Note: the PDK is modified. The flow below ran on IHP SG13G2 with a modified .lib file, in which the cells' delays, pin capacitances and power were randomly rescaled. The results are therefore not those of the original IHP SG13G2. The other PDK files (.lef, .gds, wire RC) are unchanged.

## config.mk

```make
export PLATFORM = ihp-sg13g2
export DESIGN_NAME = result_frame_tx
export DESIGN_NICKNAME = d
export VERILOG_FILES = /design/src/rtl/result_frame_tx.sv
export SDC_FILE = /design/constraint.sdc
export NUM_CORES = 1
export LEC_CHECK = 0
export ABC_AREA = 0
export BUFFER_PORTS_ARGS = -buffer_cell sg13g2_buf_2
export CAP_MARGIN = 20
export CORE_ASPECT_RATIO = 0.8
export CORE_MARGIN = 20
export CORE_UTILIZATION = 64
export CTS_CLUSTER_DIAMETER = 30
export DETAILED_ROUTE_END_ITERATION = 10
export GPL_ROUTABILITY_DRIVEN = 0
export GPL_TIMING_DRIVEN = 0
export LIB_FILES = /design/modified/sg13g2_stdcell_typ_1p20V_25C.lib
export PLACE_DENSITY = 0.81
export SLEW_MARGIN = 20
export SYNTH_ARGS = -nofsm -noshare
export SYNTH_HDL_FRONTEND = slang
export SYNTH_SLANG_ARGS = --single-unit
```

## constraint.sdc

```tcl
create_clock -name clk -period 3.7 [get_ports clk]
set_clock_uncertainty 0.1 [all_clocks]
set_input_delay 0.555 -clock clk [delete_from_list [all_inputs] [get_ports clk]]
set_output_delay 0.555 -clock clk [all_outputs]
set_load 0.005 [all_outputs]
```

## src/rtl/result_frame_tx.sv

```systemverilog
// Result frame transmitter: captures N_POS two-channel result pairs from the pipeline,
// then streams them as HEADER, LEN, data bytes, CSUM over a valid/ready byte interface.
module result_frame_tx #(
  parameter int unsigned N_POS  = 36,
  parameter logic [7:0]  HEADER = 8'hA5
) (
  input  logic       clk,
  input  logic       reset,
  input  logic       ena,
  input  logic       in_valid,
  input  logic [7:0] in_data_0,
  input  logic [7:0] in_data_1,
  input  logic       tx_ready,
  output logic [7:0] tx_data,
  output logic       tx_valid,
  output logic       busy,
  output logic       overrun,
  output logic       frame_done
);

  localparam int unsigned    PtrW    = (N_POS > 1) ? $clog2(N_POS) : 1;
  localparam logic [7:0]     LenByte = 8'(2 * N_POS);
  localparam logic [PtrW-1:0] LastPos = PtrW'(N_POS - 1);

  typedef enum logic [2:0] {StIdle, StCapture, StHdr, StLen, StData, StCsum} state_e;

  state_e          state_q, state_d;
  logic [PtrW-1:0] wr_ptr_q, wr_ptr_d;
  // Byte currently on tx_data during DATA: entry rd_idx_q, channel rd_hi_q.
  logic [PtrW-1:0] rd_idx_q, rd_idx_d;
  logic            rd_hi_q, rd_hi_d;
  logic [7:0]      checksum_q, checksum_d;
  logic [7:0]      tx_data_q, tx_data_d;
  logic            tx_valid_q, tx_valid_d;
  logic            busy_q, busy_d;
  logic            overrun_q, overrun_d;
  logic            frame_done_q, frame_done_d;

  logic [15:0]     buf_q [N_POS];

  logic            capture;
  logic            accept;
  logic            wr_en;
  logic [PtrW-1:0] rd_addr;
  logic [15:0]     rd_word;
  logic [7:0]      next_byte;
  logic [7:0]      sum_next;

  assign capture = ena & in_valid;
  assign accept  = tx_valid_q & tx_ready;

  // Byte following the one presented: upper half of the same entry, or lower half of the
  // next entry. At the final byte the address runs past the buffer; the value is unused.
  always_comb begin
    rd_addr   = rd_idx_q + PtrW'(rd_hi_q);
    rd_word   = buf_q[rd_addr];
    next_byte = rd_hi_q ? rd_word[7:0] : rd_word[15:8];
    sum_next  = checksum_q + tx_data_q;
  end

  // Next-state and output decode for the capture/transmit sequence.
  always_comb begin
    state_d      = state_q;
    wr_ptr_d     = wr_ptr_q;
    rd_idx_d     = rd_idx_q;
    rd_hi_d      = rd_hi_q;
    checksum_d   = checksum_q;
    tx_data_d    = tx_data_q;
    tx_valid_d   = tx_valid_q;
    busy_d       = busy_q;
    overrun_d    = overrun_q;
    frame_done_d = 1'b0;
    wr_en        = 1'b0;

    unique case (state_q)
      StIdle: begin
        if (capture) begin
          wr_en    = 1'b1;
          wr_ptr_d = PtrW'(1);
          busy_d   = 1'b1;
          if (N_POS == 1) begin
            state_d    = StHdr;
            tx_valid_d = 1'b1;
            tx_data_d  = HEADER;
          end else begin
            state_d = StCapture;
          end
        end
      end
      StCapture: begin
        if (capture) begin
          wr_en    = 1'b1;
          wr_ptr_d = wr_ptr_q + 1'b1;
          if (wr_ptr_q == LastPos) begin
            state_d    = StHdr;
            tx_valid_d = 1'b1;
            tx_data_d  = HEADER;
          end
        end
      end
      StHdr: begin
        if (accept) begin
          tx_data_d = LenByte;
          state_d   = StLen;
        end
      end
      StLen: begin
        if (accept) begin
          checksum_d = tx_data_q;
          tx_data_d  = buf_q[0][7:0];
          rd_idx_d   = '0;
          rd_hi_d    = 1'b0;
          state_d    = StData;
        end
      end
      StData: begin
        if (accept) begin
          checksum_d = sum_next;
          if (rd_idx_q == LastPos && rd_hi_q) begin
            tx_data_d = sum_next;
            state_d   = StCsum;
          end else begin
            tx_data_d = next_byte;
            rd_idx_d  = rd_addr;
            rd_hi_d   = ~rd_hi_q;
          end
        end
      end
      StCsum: begin
        if (accept) begin
          tx_valid_d   = 1'b0;
          tx_data_d    = 8'h00;
          busy_d       = 1'b0;
          frame_done_d = 1'b1;
          wr_ptr_d     = '0;
          rd_idx_d     = '0;
          rd_hi_d      = 1'b0;
          checksum_d   = 8'h00;
          state_d      = StIdle;
        end
      end
      default: state_d = StIdle;
    endcase

    // Captures arriving once the buffer is locked are lost; flag it until reset.
    if (capture && !(state_q inside {StIdle, StCapture})) overrun_d = 1'b1;
  end

  // Control and output registers.
  always_ff @(posedge clk or posedge reset) begin
    if (reset) begin
      state_q      <= StIdle;
      wr_ptr_q     <= '0;
      rd_idx_q     <= '0;
      rd_hi_q      <= 1'b0;
      checksum_q   <= 8'h00;
      tx_data_q    <= 8'h00;
      tx_valid_q   <= 1'b0;
      busy_q       <= 1'b0;
      overrun_q    <= 1'b0;
      frame_done_q <= 1'b0;
    end else begin
      state_q      <= state_d;
      wr_ptr_q     <= wr_ptr_d;
      rd_idx_q     <= rd_idx_d;
      rd_hi_q      <= rd_hi_d;
      checksum_q   <= checksum_d;
      tx_data_q    <= tx_data_d;
      tx_valid_q   <= tx_valid_d;
      busy_q       <= busy_d;
      overrun_q    <= overrun_d;
      frame_done_q <= frame_done_d;
    end
  end

  // Result buffer, {ch1, ch0} per entry; contents need no reset.
  always_ff @(posedge clk) begin
    if (wr_en) buf_q[wr_ptr_q] <= {in_data_1, in_data_0};
  end

  assign tx_data    = tx_data_q;
  assign tx_valid   = tx_valid_q;
  assign busy       = busy_q;
  assign overrun    = overrun_q;
  assign frame_done = frame_done_q;

endmodule

```

## ihp-sg13g2_excerpts/config.mk

```make
# Some lines of ihp-sg13g2/config.mk
# A value set with ?= is a default, which the design's own settings replace.
export DONT_USE_CELLS += \
sg13g2_lgcp_1 \
sg13g2_sighold \
sg13g2_slgcp_1 \
sg13g2_dfrbp_2
export IO_PLACER_V ?= Metal2
export IO_PLACER_H ?= Metal3
export MIN_ROUTING_LAYER    ?= Metal2
export MAX_ROUTING_LAYER    ?= Metal5
```

## ihp-sg13g2_excerpts/tech.lef

```lef
# Some lines of ihp-sg13g2/lef/sg13g2_tech.lef
LAYER Metal1
  TYPE ROUTING ;
  DIRECTION HORIZONTAL ;
  PITCH 0.42 ;
  WIDTH 0.16 ;
END Metal1
LAYER Metal2
  TYPE ROUTING ;
  DIRECTION VERTICAL ;
  PITCH 0.48 ;
  WIDTH 0.20 ;
END Metal2
LAYER Metal3
  TYPE ROUTING ;
  DIRECTION HORIZONTAL ;
  PITCH 0.42 ;
  WIDTH 0.20 ;
END Metal3
LAYER Metal4
  TYPE ROUTING ;
  DIRECTION VERTICAL ;
  PITCH 0.48 ;
  WIDTH 0.20 ;
END Metal4
LAYER Metal5
  TYPE ROUTING ;
  DIRECTION HORIZONTAL ;
  PITCH 0.42 ;
  WIDTH 0.20 ;
END Metal5
# Some lines of ihp-sg13g2/lef/sg13g2_stdcell.lef
SITE CoreSite
  CLASS CORE ;
  SIZE 0.48 BY 3.78 ;
END CoreSite
```

## ihp-sg13g2_excerpts/setRC.tcl

```tcl
# Some lines of ihp-sg13g2/setRC.tcl
# Resistance in kohm and capacitance in pF, per um of wire. Final timing uses extracted values instead.
set_layer_rc -layer Metal2 -resistance 2.53519E-03 -capacitance 1.69121E-04
set_layer_rc -layer Metal3 -resistance 1.54329E-03 -capacitance 1.82832E-04
set_layer_rc -layer Metal4 -resistance 6.31424E-04 -capacitance 1.66454E-04
set_layer_rc -layer Metal5 -resistance 6.84051E-04 -capacitance 8.57431E-05
set_wire_rc -signal -resistance 2.07259E-03 -capacitance 1.73072E-04
set_wire_rc -clock -resistance 2.48603E-03 -capacitance 1.44812E-04
```

## ihp-sg13g2_excerpts/modified/cells.lib

```liberty
/* Modified .lib (not the original IHP SG13G2 values) */
/* An excerpt, not the whole library; the values are the modified ones that the flow read. It holds,
   for a selection of cell families, the type with the most instances after synthesis. It also
   covers part of the worst setup path after synthesis. Some of that path's arcs have their delay
   table, with only the index points near the path's slews and loads. Of an arc's conditions, only
   those that set its delay on the path are kept. The other tables are samples, cut to their first
   index points. Everything else is left out. */
/* /design/modified/sg13g2_stdcell_typ_1p20V_25C.lib (modified) */
library (sg13g2_stdcell_typ_1p20V_25C) {
  delay_model : table_lookup;
  capacitive_load_unit (1,pf);
  leakage_power_unit : "1pW";
  time_unit : "1ns";
  voltage_unit : "1V";
  nom_voltage : 1.2;
  power_lut_template (POWER_7x7ds1) {
    variable_1 : input_transition_time;
    variable_2 : total_output_net_capacitance;
  }
  lu_table_template (TIMING_DELAY_7x7ds1) {
    variable_1 : input_net_transition;
    variable_2 : total_output_net_capacitance;
  }
  power_lut_template (passive_POWER_7x1ds1) {
    variable_1 : input_transition_time;
  }
  cell (sg13g2_a21oi_1) {
    area : 9.072;
    cell_leakage_power : 321.68;
    pin (Y) {
      direction : "output";
      function : "!((A1*A2)+B1)";
    }
    pin (A1) {
      direction : "input";
      capacitance : 0.00201933;
    }
    pin (A2) {
      direction : "input";
      capacitance : 0.00204316;
    }
    pin (B1) {
      direction : "input";
      capacitance : 0.00192845;
    }
  }
  cell (sg13g2_a221oi_1) {
    area : 14.5152;
    pin (Y) {
      direction : "output";
      function : "!((A1*A2)+(B1*B2)+C1)";
      timing () {
        related_pin : "A2";
        timing_sense : negative_unate;
        timing_type : combinational;
        when : "(A1 * B1 * !B2 * !C1)";
        cell_rise (TIMING_DELAY_7x7ds1) {
          index_1 ("0.0186, 0.0966, 0.174");
          index_2 ("0.001, 0.0234");
          values ( \
            "0.110318, 0.295999", \
            "0.138466, 0.325317", \
            "0.157588, 0.347096" \
          );
        }
      }
    }
    pin (A1) {
      direction : "input";
      capacitance : 0.00198759;
    }
    pin (A2) {
      direction : "input";
      capacitance : 0.00201165;
    }
    pin (B1) {
      direction : "input";
      capacitance : 0.00195944;
    }
    pin (B2) {
      direction : "input";
      capacitance : 0.0020238;
    }
    pin (C1) {
      direction : "input";
      capacitance : 0.00191345;
    }
  }
  cell (sg13g2_and2_1) {
    area : 9.072;
    cell_leakage_power : 218.8;
    pin (X) {
      direction : "output";
      function : "(A*B)";
    }
    pin (A) {
      direction : "input";
      capacitance : 0.00185607;
    }
    pin (B) {
      direction : "input";
      capacitance : 0.00185137;
    }
  }
  cell (sg13g2_and3_1) {
    area : 12.7008;
    pin (X) {
      direction : "output";
      function : "(A*B*C)";
      timing () {
        related_pin : "C";
        timing_sense : positive_unate;
        timing_type : combinational;
        cell_rise (TIMING_DELAY_7x7ds1) {
          index_1 ("0.0186, 0.0966");
          index_2 ("0.001, 0.0234, 0.039");
          values ( \
            "0.117381, 0.203289, 0.25357", \
            "0.15048, 0.237133, 0.287302" \
          );
        }
      }
    }
    pin (A) {
      direction : "input";
      capacitance : 0.00185108;
    }
    pin (B) {
      direction : "input";
      capacitance : 0.00183552;
    }
    pin (C) {
      direction : "input";
      capacitance : 0.00184141;
    }
  }
  cell (sg13g2_buf_1) {
    area : 7.2576;
    cell_leakage_power : 208.499;
    pin (X) {
      direction : "output";
      function : "A";
    }
    pin (A) {
      direction : "input";
      capacitance : 0.00174281;
    }
  }
  cell (sg13g2_buf_2) {
    area : 9.072;
    pin (X) {
      direction : "output";
      function : "A";
      timing () {
        related_pin : "A";
        timing_sense : positive_unate;
        timing_type : combinational;
        cell_rise (TIMING_DELAY_7x7ds1) {
          index_1 ("0.0186, 0.0966");
          index_2 ("0.001, 0.0468");
          values ( \
            "0.0863452, 0.194351", \
            "0.144003, 0.253673" \
          );
        }
      }
    }
    pin (A) {
      direction : "input";
      capacitance : 0.00201683;
    }
  }
  cell (sg13g2_dfrbpq_1) {
    area : 48.9888;
    cell_leakage_power : 816.826;
    pin (Q) {
      direction : "output";
      function : "IQ";
      timing () {
        related_pin : "CLK";
        timing_sense : non_unate;
        timing_type : rising_edge;
        cell_rise (TIMING_DELAY_7x7ds1) {
          index_1 ("0.0186, 0.0966, 0.174");
          index_2 ("0.001, 0.0234");
          values ( \
            "0.232905, 0.330118", \
            "0.288886, 0.386956", \
            "0.327132, 0.425023" \
          );
        }
      }
    }
    pin (CLK) {
      direction : "input";
      capacitance : 0.00229883;
      internal_power () {
        rise_power (passive_POWER_7x1ds1) {
          index_1 ("0.0186, 0.0966, 0.174");
          values ( \
            "0.00762229, 0.00735574, 0.00737396" \
          );
        }
      }
    }
    pin (D) {
      direction : "input";
      capacitance : 0.00117828;
    }
    pin (RESET_B) {
      direction : "input";
      capacitance : 0.00422193;
    }
    ff (IQ,IQN) {
      clear : "RESET_B'";
      clocked_on : "CLK";
      next_state : "D";
    }
  }
  cell (sg13g2_inv_1) {
    area : 5.4432;
    cell_leakage_power : 155.618;
    pin (Y) {
      direction : "output";
      function : "!(A)";
      timing () {
        related_pin : "A";
        timing_sense : negative_unate;
        timing_type : combinational;
        cell_rise (TIMING_DELAY_7x7ds1) {
          index_1 ("0.0186, 0.0966, 0.174");
          index_2 ("0.001, 0.0234, 0.039");
          values ( \
            "0.0351656, 0.145174, 0.219114", \
            "0.0681151, 0.217818, 0.294705", \
            "0.0845754, 0.275361, 0.361215" \
          );
        }
      }
    }
    pin (A) {
      direction : "input";
      capacitance : 0.00272408;
    }
  }
  cell (sg13g2_mux2_1) {
    area : 18.144;
    cell_leakage_power : 426.166;
    pin (X) {
      direction : "output";
      function : "(!S*A0)+(S*A1)";
      internal_power () {
        related_pin : "S";
        rise_power (POWER_7x7ds1) {
          index_1 ("0.0186, 0.0966, 0.174");
          index_2 ("0.001, 0.0234");
          values ( \
            "0.0102568, 0.0106868", \
            "0.0101535, 0.0105618", \
            "0.0101183, 0.0104465" \
          );
        }
      }
    }
    pin (A0) {
      direction : "input";
      capacitance : 0.00211322;
    }
    pin (A1) {
      direction : "input";
      capacitance : 0.0021923;
    }
    pin (S) {
      direction : "input";
      capacitance : 0.00383824;
    }
  }
  cell (sg13g2_mux4_1) {
    area : 38.1024;
    pin (X) {
      direction : "output";
      function : "(A0*(!S0*!S1))+(A1*(S0*!S1))+(A2*(!S0*S1))+(A3*(S0*S1))";
      timing () {
        related_pin : "A3";
        timing_sense : positive_unate;
        timing_type : combinational;
        cell_fall (TIMING_DELAY_7x7ds1) {
          index_1 ("0.0186, 0.0966");
          index_2 ("0.001, 0.0234");
          values ( \
            "0.195676, 0.287954", \
            "0.23054, 0.322656" \
          );
        }
      }
    }
    pin (A0) {
      direction : "input";
      capacitance : 0.00211462;
    }
    pin (A1) {
      direction : "input";
      capacitance : 0.0020974;
    }
    pin (A2) {
      direction : "input";
      capacitance : 0.0021136;
    }
    pin (A3) {
      direction : "input";
      capacitance : 0.00216054;
    }
    pin (S0) {
      direction : "input";
      capacitance : 0.00626907;
    }
    pin (S1) {
      direction : "input";
      capacitance : 0.00381372;
    }
  }
  cell (sg13g2_nand2_1) {
    area : 7.2576;
    cell_leakage_power : 127.556;
    pin (Y) {
      direction : "output";
      function : "!(A*B)";
      timing () {
        related_pin : "A";
        timing_sense : negative_unate;
        timing_type : combinational;
        cell_rise (TIMING_DELAY_7x7ds1) {
          index_1 ("0.0186, 0.0966, 0.174");
          index_2 ("0.001, 0.0234, 0.039");
          values ( \
            "0.039075, 0.1494, 0.223765", \
            "0.0751736, 0.222762, 0.299781", \
            "0.0931884, 0.28089, 0.367106" \
          );
        }
      }
      internal_power () {
        related_pin : "B";
        rise_power (POWER_7x7ds1) {
          index_1 ("0.0186, 0.0966");
          index_2 ("0.001, 0.0234");
          values ( \
            "0.00222505, 0.00239335", \
            "0.00205104, 0.00223807" \
          );
        }
      }
    }
    pin (A) {
      direction : "input";
      capacitance : 0.00251076;
    }
    pin (B) {
      direction : "input";
      capacitance : 0.00259096;
    }
  }
  cell (sg13g2_nor2_1) {
    area : 7.2576;
    cell_leakage_power : 116.922;
    pin (Y) {
      direction : "output";
      function : "!(A+B)";
      timing () {
        related_pin : "A";
        timing_sense : negative_unate;
        timing_type : combinational;
        cell_rise (TIMING_DELAY_7x7ds1) {
          index_1 ("0.0186, 0.0966");
          index_2 ("0.001, 0.0234, 0.039");
          values ( \
            "0.0620829, 0.255917, 0.38879", \
            "0.0971037, 0.301979, 0.435299" \
          );
        }
      }
    }
    pin (A) {
      direction : "input";
      capacitance : 0.00288865;
    }
    pin (B) {
      direction : "input";
      capacitance : 0.00277311;
    }
  }
  cell (sg13g2_o21ai_1) {
    area : 9.072;
    cell_leakage_power : 284.94;
    pin (Y) {
      direction : "output";
      function : "!((A1+A2)*B1)";
      timing () {
        related_pin : "A1";
        timing_sense : negative_unate;
        timing_type : combinational;
        cell_fall (TIMING_DELAY_7x7ds1) {
          index_1 ("0.0186, 0.0966");
          index_2 ("0.001, 0.0234");
          values ( \
            "0.0755386, 0.230456", \
            "0.119336, 0.287785" \
          );
        }
      }
    }
    pin (A1) {
      direction : "input";
      capacitance : 0.00246123;
    }
    pin (A2) {
      direction : "input";
      capacitance : 0.00243864;
    }
    pin (B1) {
      direction : "input";
      capacitance : 0.00234303;
    }
  }
  cell (sg13g2_or2_1) {
    area : 9.072;
    cell_leakage_power : 149.363;
    pin (X) {
      direction : "output";
      function : "(A+B)";
      timing () {
        related_pin : "A";
        timing_sense : positive_unate;
        timing_type : combinational;
        cell_rise (TIMING_DELAY_7x7ds1) {
          index_1 ("0.0186, 0.0966, 0.174");
          index_2 ("0.001, 0.0234, 0.039");
          values ( \
            "0.0856774, 0.185958, 0.251976", \
            "0.142166, 0.243243, 0.309341", \
            "0.178595, 0.280993, 0.34703" \
          );
        }
      }
    }
    pin (A) {
      direction : "input";
      capacitance : 0.00187625;
    }
    pin (B) {
      direction : "input";
      capacitance : 0.00174581;
    }
  }
  cell (sg13g2_tiehi) {
    area : 7.2576;
    cell_leakage_power : 145.165;
    pin (L_HI) {
      direction : "output";
      function : "1";
    }
  }
  cell (sg13g2_xnor2_1) {
    area : 14.5152;
    cell_leakage_power : 520.028;
    pin (Y) {
      direction : "output";
      function : "!(A^B)";
      timing () {
        related_pin : "B";
        timing_sense : positive_unate;
        timing_type : combinational;
        when : "A";
        cell_rise (TIMING_DELAY_7x7ds1) {
          index_1 ("0.0186, 0.0966");
          index_2 ("0.001, 0.0234");
          values ( \
            "0.0864513, 0.171318", \
            "0.12742, 0.214201" \
          );
        }
      }
    }
    pin (A) {
      direction : "input";
      capacitance : 0.00410391;
    }
    pin (B) {
      direction : "input";
      capacitance : 0.00371447;
    }
  }
}
```

(results with the modified .lib)
# ---- The excerpt's cells in the synthesized netlist
# cell count area_um2
set synth_cell_usage {}
lappend synth_cell_usage {mux2_1 661 11993.2}
lappend synth_cell_usage {dfrbpq_1 612 29981.1}
lappend synth_cell_usage {nand2_1 144 1045.1}
lappend synth_cell_usage {buf_1 136 987.0}
lappend synth_cell_usage {o21ai_1 110 997.9}
lappend synth_cell_usage {buf_2 105 952.6}
lappend synth_cell_usage {mux4_1 98 3734.0}
lappend synth_cell_usage {nor2_1 98 711.2}
lappend synth_cell_usage {a21oi_1 70 635.0}
lappend synth_cell_usage {a221oi_1 36 522.5}
lappend synth_cell_usage {inv_1 24 130.6}
lappend synth_cell_usage {and2_1 19 172.4}
lappend synth_cell_usage {xnor2_1 17 246.8}
lappend synth_cell_usage {or2_1 11 99.8}
lappend synth_cell_usage {and3_1 5 63.5}
lappend synth_cell_usage {tiehi 1 7.3}
lappend synth_cell_usage {{types not in the excerpt (20)} 345 4108.1}
lappend synth_cell_usage {{all cells} 2492 56388.3}

# ---- Cell delays on the worst setup path before layout
# Ideal clock, no wire load.
dict set report synth_path_start {
  kind {reg-to-reg}
  launch_clk_at_ns 0.0000
}
# cell arc edge_in_out input_slew_ns fanout output_load_pF arc_delay_ns
set synth_path_arcs {}
lappend synth_path_arcs {dfrbpq_1 {CLK to Q} {rise to rise} 0.0000 1 0.0134 0.2730}
lappend synth_path_arcs {buf_16 {A to X} {rise to rise} 0.0962 9 0.0236 0.1508}
lappend synth_path_arcs {and3_1 {C to X} {rise to rise} 0.0362 1 0.0020 0.1289}
lappend synth_path_arcs {buf_2 {A to X} {rise to rise} 0.0328 3 0.0142 0.1280}
lappend synth_path_arcs {xnor2_1 {B to Y} {rise to rise} 0.0632 1 0.0067 0.1318}
lappend synth_path_arcs {buf_8 {A to X} {rise to rise} 0.1156 9 0.0449 0.1806}
lappend synth_path_arcs {buf_4 {A to X} {rise to rise} 0.0609 10 0.0487 0.2044}
lappend synth_path_arcs {buf_4 {A to X} {rise to rise} 0.1008 10 0.0570 0.2475}
lappend synth_path_arcs {mux4_1 {S0 to X} {rise to fall} 0.1142 1 0.0021 0.2784}
lappend synth_path_arcs {mux4_1 {A3 to X} {fall to fall} 0.0415 1 0.0020 0.2099}
lappend synth_path_arcs {a221oi_1 {A2 to Y} {fall to rise} 0.0417 1 0.0025 0.1313}
lappend synth_path_arcs {o21ai_1 {A1 to Y} {rise to fall} 0.0965 1 0.0012 0.1207}
dict set report synth_path_end {
  arrival_ns 2.1855
  t_required_ns 3.4037
  setup_slack_ns 1.2182
}

(results with the modified .lib)
==> results.md <==
- Status: finished, violations left
- Failing checks: max-fanout violations, negative setup slack
- Final min period: 3850 ps
- Reg clk slew, reported paths: 40 ps
- Final Non-Filler Cells: 3588
- Crit-path cells: buf_16, buf_4, buf_2, buf_4, nand2_1, xnor2_1, buf_4, buf_4, buf_4, nor4_1, o21ai_1, a21o_1, o21ai_1
- Diodes inserted: 0
- Post-Syn Area: 0.0564 mm^2
- I/O pin count: 33
- Seq pwr share: 33.7%
- DR pass1 iterations: 5
- Tap cells: 0
- Max-fanout violation count: 1
- Antenna violations before repair: 0
- Switch share: 21.4%
- Max transition margin: 69.8%
- Global-route wire length before repair: 245 mm
- R2r startpoint: rd_hi_q$_DFFE_PP0P_
- Clock power frac: 47.3%
- Setup WS pre-CTS: -2700 ps
- Hold_sp: in_data_1[3]
- Top cells by area, synth: dfrbpq_1, mux2_1, mux4_1
- Leak Pwr: 3200 nW
- Fmax: 0.260 GHz
- Crit path kind: flop to flop
- Detailed Route Iter0 Violations: 2813
- Cell variety after synth: 36
- Peak supply drop: 10.8 mV
- WHS: 131 ps
- Top cell type by total area after synthesis: dfrbpq_1
- Gr usage total: 20.2%
- Yosys reg bits: 612
- Die Span X: 372 um
- Largest net degree at the start of global routing: 17
- Most used cell, CP: buf_4
- # DRC: 0
- Vias: 26400
- Count leader, synth: mux2_1
- Clk Latency, worst-skew pair: 620 ps
- Combinational share of power: 19.0%
- Fillcell total: 2373
- Total CTS buffers: 187
- Antenna-violating nets left: 0
- Synth Flop Type: dfrbpq_1
- Full die area: 0.114 mm^2
- Worst-path fanout max: 8
- Worst slew pin tran: 758 ps
- Max-slew violations: 0
- Syn_area_per_cell: 22.6 um^2
- Final hold violation count: 0
- Buffers on Ports: 16
- Critical path launch point type: flop
- # setup viols final: 3
- Hold_buf cts: 0
- Final global-route overflow total: 0
- Synth top cells by count: mux2_1, dfrbpq_1, nand2_1, buf_1, o21ai_1
- Internal: 20.5 mW
- CTS sink cnt: 612
- CP required: 3990 ps
- Area grow syn2layout: 30.8%
- Min-Delay Path Depth: 2
- Hold Path Class: primary input to flop
- YS warnings: 1
- WHS Endpoint: buf_q[10][11]$_DFFE_PP_
- # Max-Cap Violations: 0
- Worst Setup End Kind: flop
- R2R Path End: tx_data[3]$_DFFE_PP0P_
- CP Buf/Inv Count: 7
- CTS tree: built
- Setup WS post-layout: -149 ps
- CORE AREA: 0.0865 mm^2
- Slowest cell on the critical path: o21ai_1
- Yosys top cell area share: 53.2%
- P_sw: 5.57 mW
- Row cnt: 69
- CP top delay family: buffers and inverters
- Root Buffer: buf_16
- Finished Core Util: 85.2%
- Die Y: 305 um
- Vias in the first global route: 25600
- Mapped Cells: 2492
- Final WL: 182 mm
- Detailed Place HPWL: 126 mm
- Worst R2R Setup Slack: -150 ps
- CTS Buffer Depth: 4
- Placed cell count: 3286
- Starting density of the core: 65.2%
- Slowest stage delay, CP: 610 ps
- Cell Pwr Density: 353 mW/mm^2
- Final Net Count: 3511
- H-Tree Depth: 5
- Final worst-path cycle share: 104%
- Wire per inst: 50.7 um
- Worst reg-to-reg path cell count: 13
- Layout cell share with drive strength beyond 1: 15.9%
- Post-synthesis sequential area ratio: 53.2%
- Area of the multi-input gates: 0.0232 mm^2
- Critical path arrival: 4130 ps
- Vias per cell: 7.35
- Register area: 0.0300 mm^2
-- power by group through the flow --
stage,clock network (mW),logic (mW),registers (mW)
final,12.3,4.94,8.78
after global routing,12.5,5.08,8.86
after CTS,12.2,4.68,8.70
after detailed placement,0,4.34,8.73
after global placement,0,4.00,8.63
after floorplan,0,3.13,8.42
-- through the flow --
step	instance area [um^2]	setup TNS (ps)	total power, mW
floorplan	60600	0	11.5
global placement	60700	-24.3	12.6
detailed placement	62200	-17500	13.1
CTS	73400	0	25.5
global route	73700	-331	26.4
finish	73700	-171	26.1
-- worst max path at each step --
| stage | slack, ps | start | depth (start not counted) | end |
|---|---|---|---|---|
| after global routing | -50 | rd_idx_q[0]$_DFFE_PP0P_ | 14 | tx_data[6]$_DFFE_PP0P_ |
| after global placement | -20 | rd_idx_q[0]$_DFFE_PP0P_ | 11 | tx_data[6]$_DFFE_PP0P_ |
| final | -150 | rd_hi_q$_DFFE_PP0P_ | 13 | tx_data[3]$_DFFE_PP0P_ |
| after detailed placement | -2700 | rd_hi_q$_DFFE_PP0P_ | 17 | tx_data[2]$_DFFE_PP0P_ |
| after floorplan | 1220 | rd_hi_q$_DFFE_PP0P_ | 11 | tx_data[1]$_DFFE_PP0P_ |
| after CTS | 20 | rd_hi_q$_DFFE_PP0P_ | 15 | tx_data[3]$_DFFE_PP0P_ |
-- area by class of cell --
type / count / area share [%]
Timing Repair Buffer: 236 / 3.68
Multi-Input combinational cell: 1547 / 31.5
Tie cell: 576 / 5.67
Inverter: 24 / 0.177
Buffer: 306 / 4.58
Clock buffer: 225 / 13.1
Sequential cell: 612 / 40.7
Clock inverter: 62 / 0.591
-- sequential cells by signal (all words and copies together), names as in the netlist --
signal	flops
checksum_q	8
state_q	3
overrun	1
wr_ptr_q	6
frame_done	1
busy	1
buf_q	576
tx_data	8
tx_valid	1
rd_hi_q	1
rd_idx_q	6
-- what timing repair did --
action,in CTS,in global routing
pin swaps,20,24
gates resized for setup,183,61
setup buffers,11,6
endpoints found under the setup margin,96,236
-- metal layers --
metal	routed length [um]	GRT usage [%]	up-vias
Metal5	5490	1.68	-
Metal4	20400	4.08	327
Metal3	82300	34.0	2287
Metal2	73500	41.9	12700
Metal1	-	-	11100
-- logic make-up (layout without fill, tap and decap cells) --
group	after synthesis	count (layout)	synth area share (%)
XOR/XNOR	25	25	0.644
AO/OA/AOI/OAI	277	277	5.07
buffers and inverters	332	853	5.76
flip-flops	612	612	53.2
other	1	576	0.0129
multiplexers	759	759	27.9
AND/OR/NAND/NOR	486	486	7.46
-- cell usage in the layout (no fill, tap or decap), types with 6 or more instances in the layout --
cell type  instances
a21oi_1           70
and2_1            19
buf_16           214
xnor2_1           17
or2_1             11
nand2b_1          30
nand3_1           61
nand2_1          142
xor2_1             8
o21ai_1          110
nor2b_1           14
buf_1            252
nor2_1            94
tiehi            576
a21o_1            22
or3_1              8
nor2_2             6
nor3_1            32
inv_1             52
a221oi_1          36
nand4_1           20
nor4_2             6
inv_2             24
dfrbpq_1         611
buf_4             67
buf_8             79
inv_4             10
buf_2            155
mux2_1           661
mux4_1            98
a22oi_1           39
nand3b_1          12
nor4_1            14
-- worst reg2reg max path, stage by stage (launching register included) --
cell and delay (ps):
dfrbpq_2 290, buf_16 120, buf_4 170, buf_2 170, buf_4 210, nand2_1 250, xnor2_1 170, buf_4 350
buf_4 300, buf_4 290, nor4_1 140, o21ai_1 610, a21o_1 300, o21ai_1 150
No activity file was read; power rests on OpenSTA's default activity.
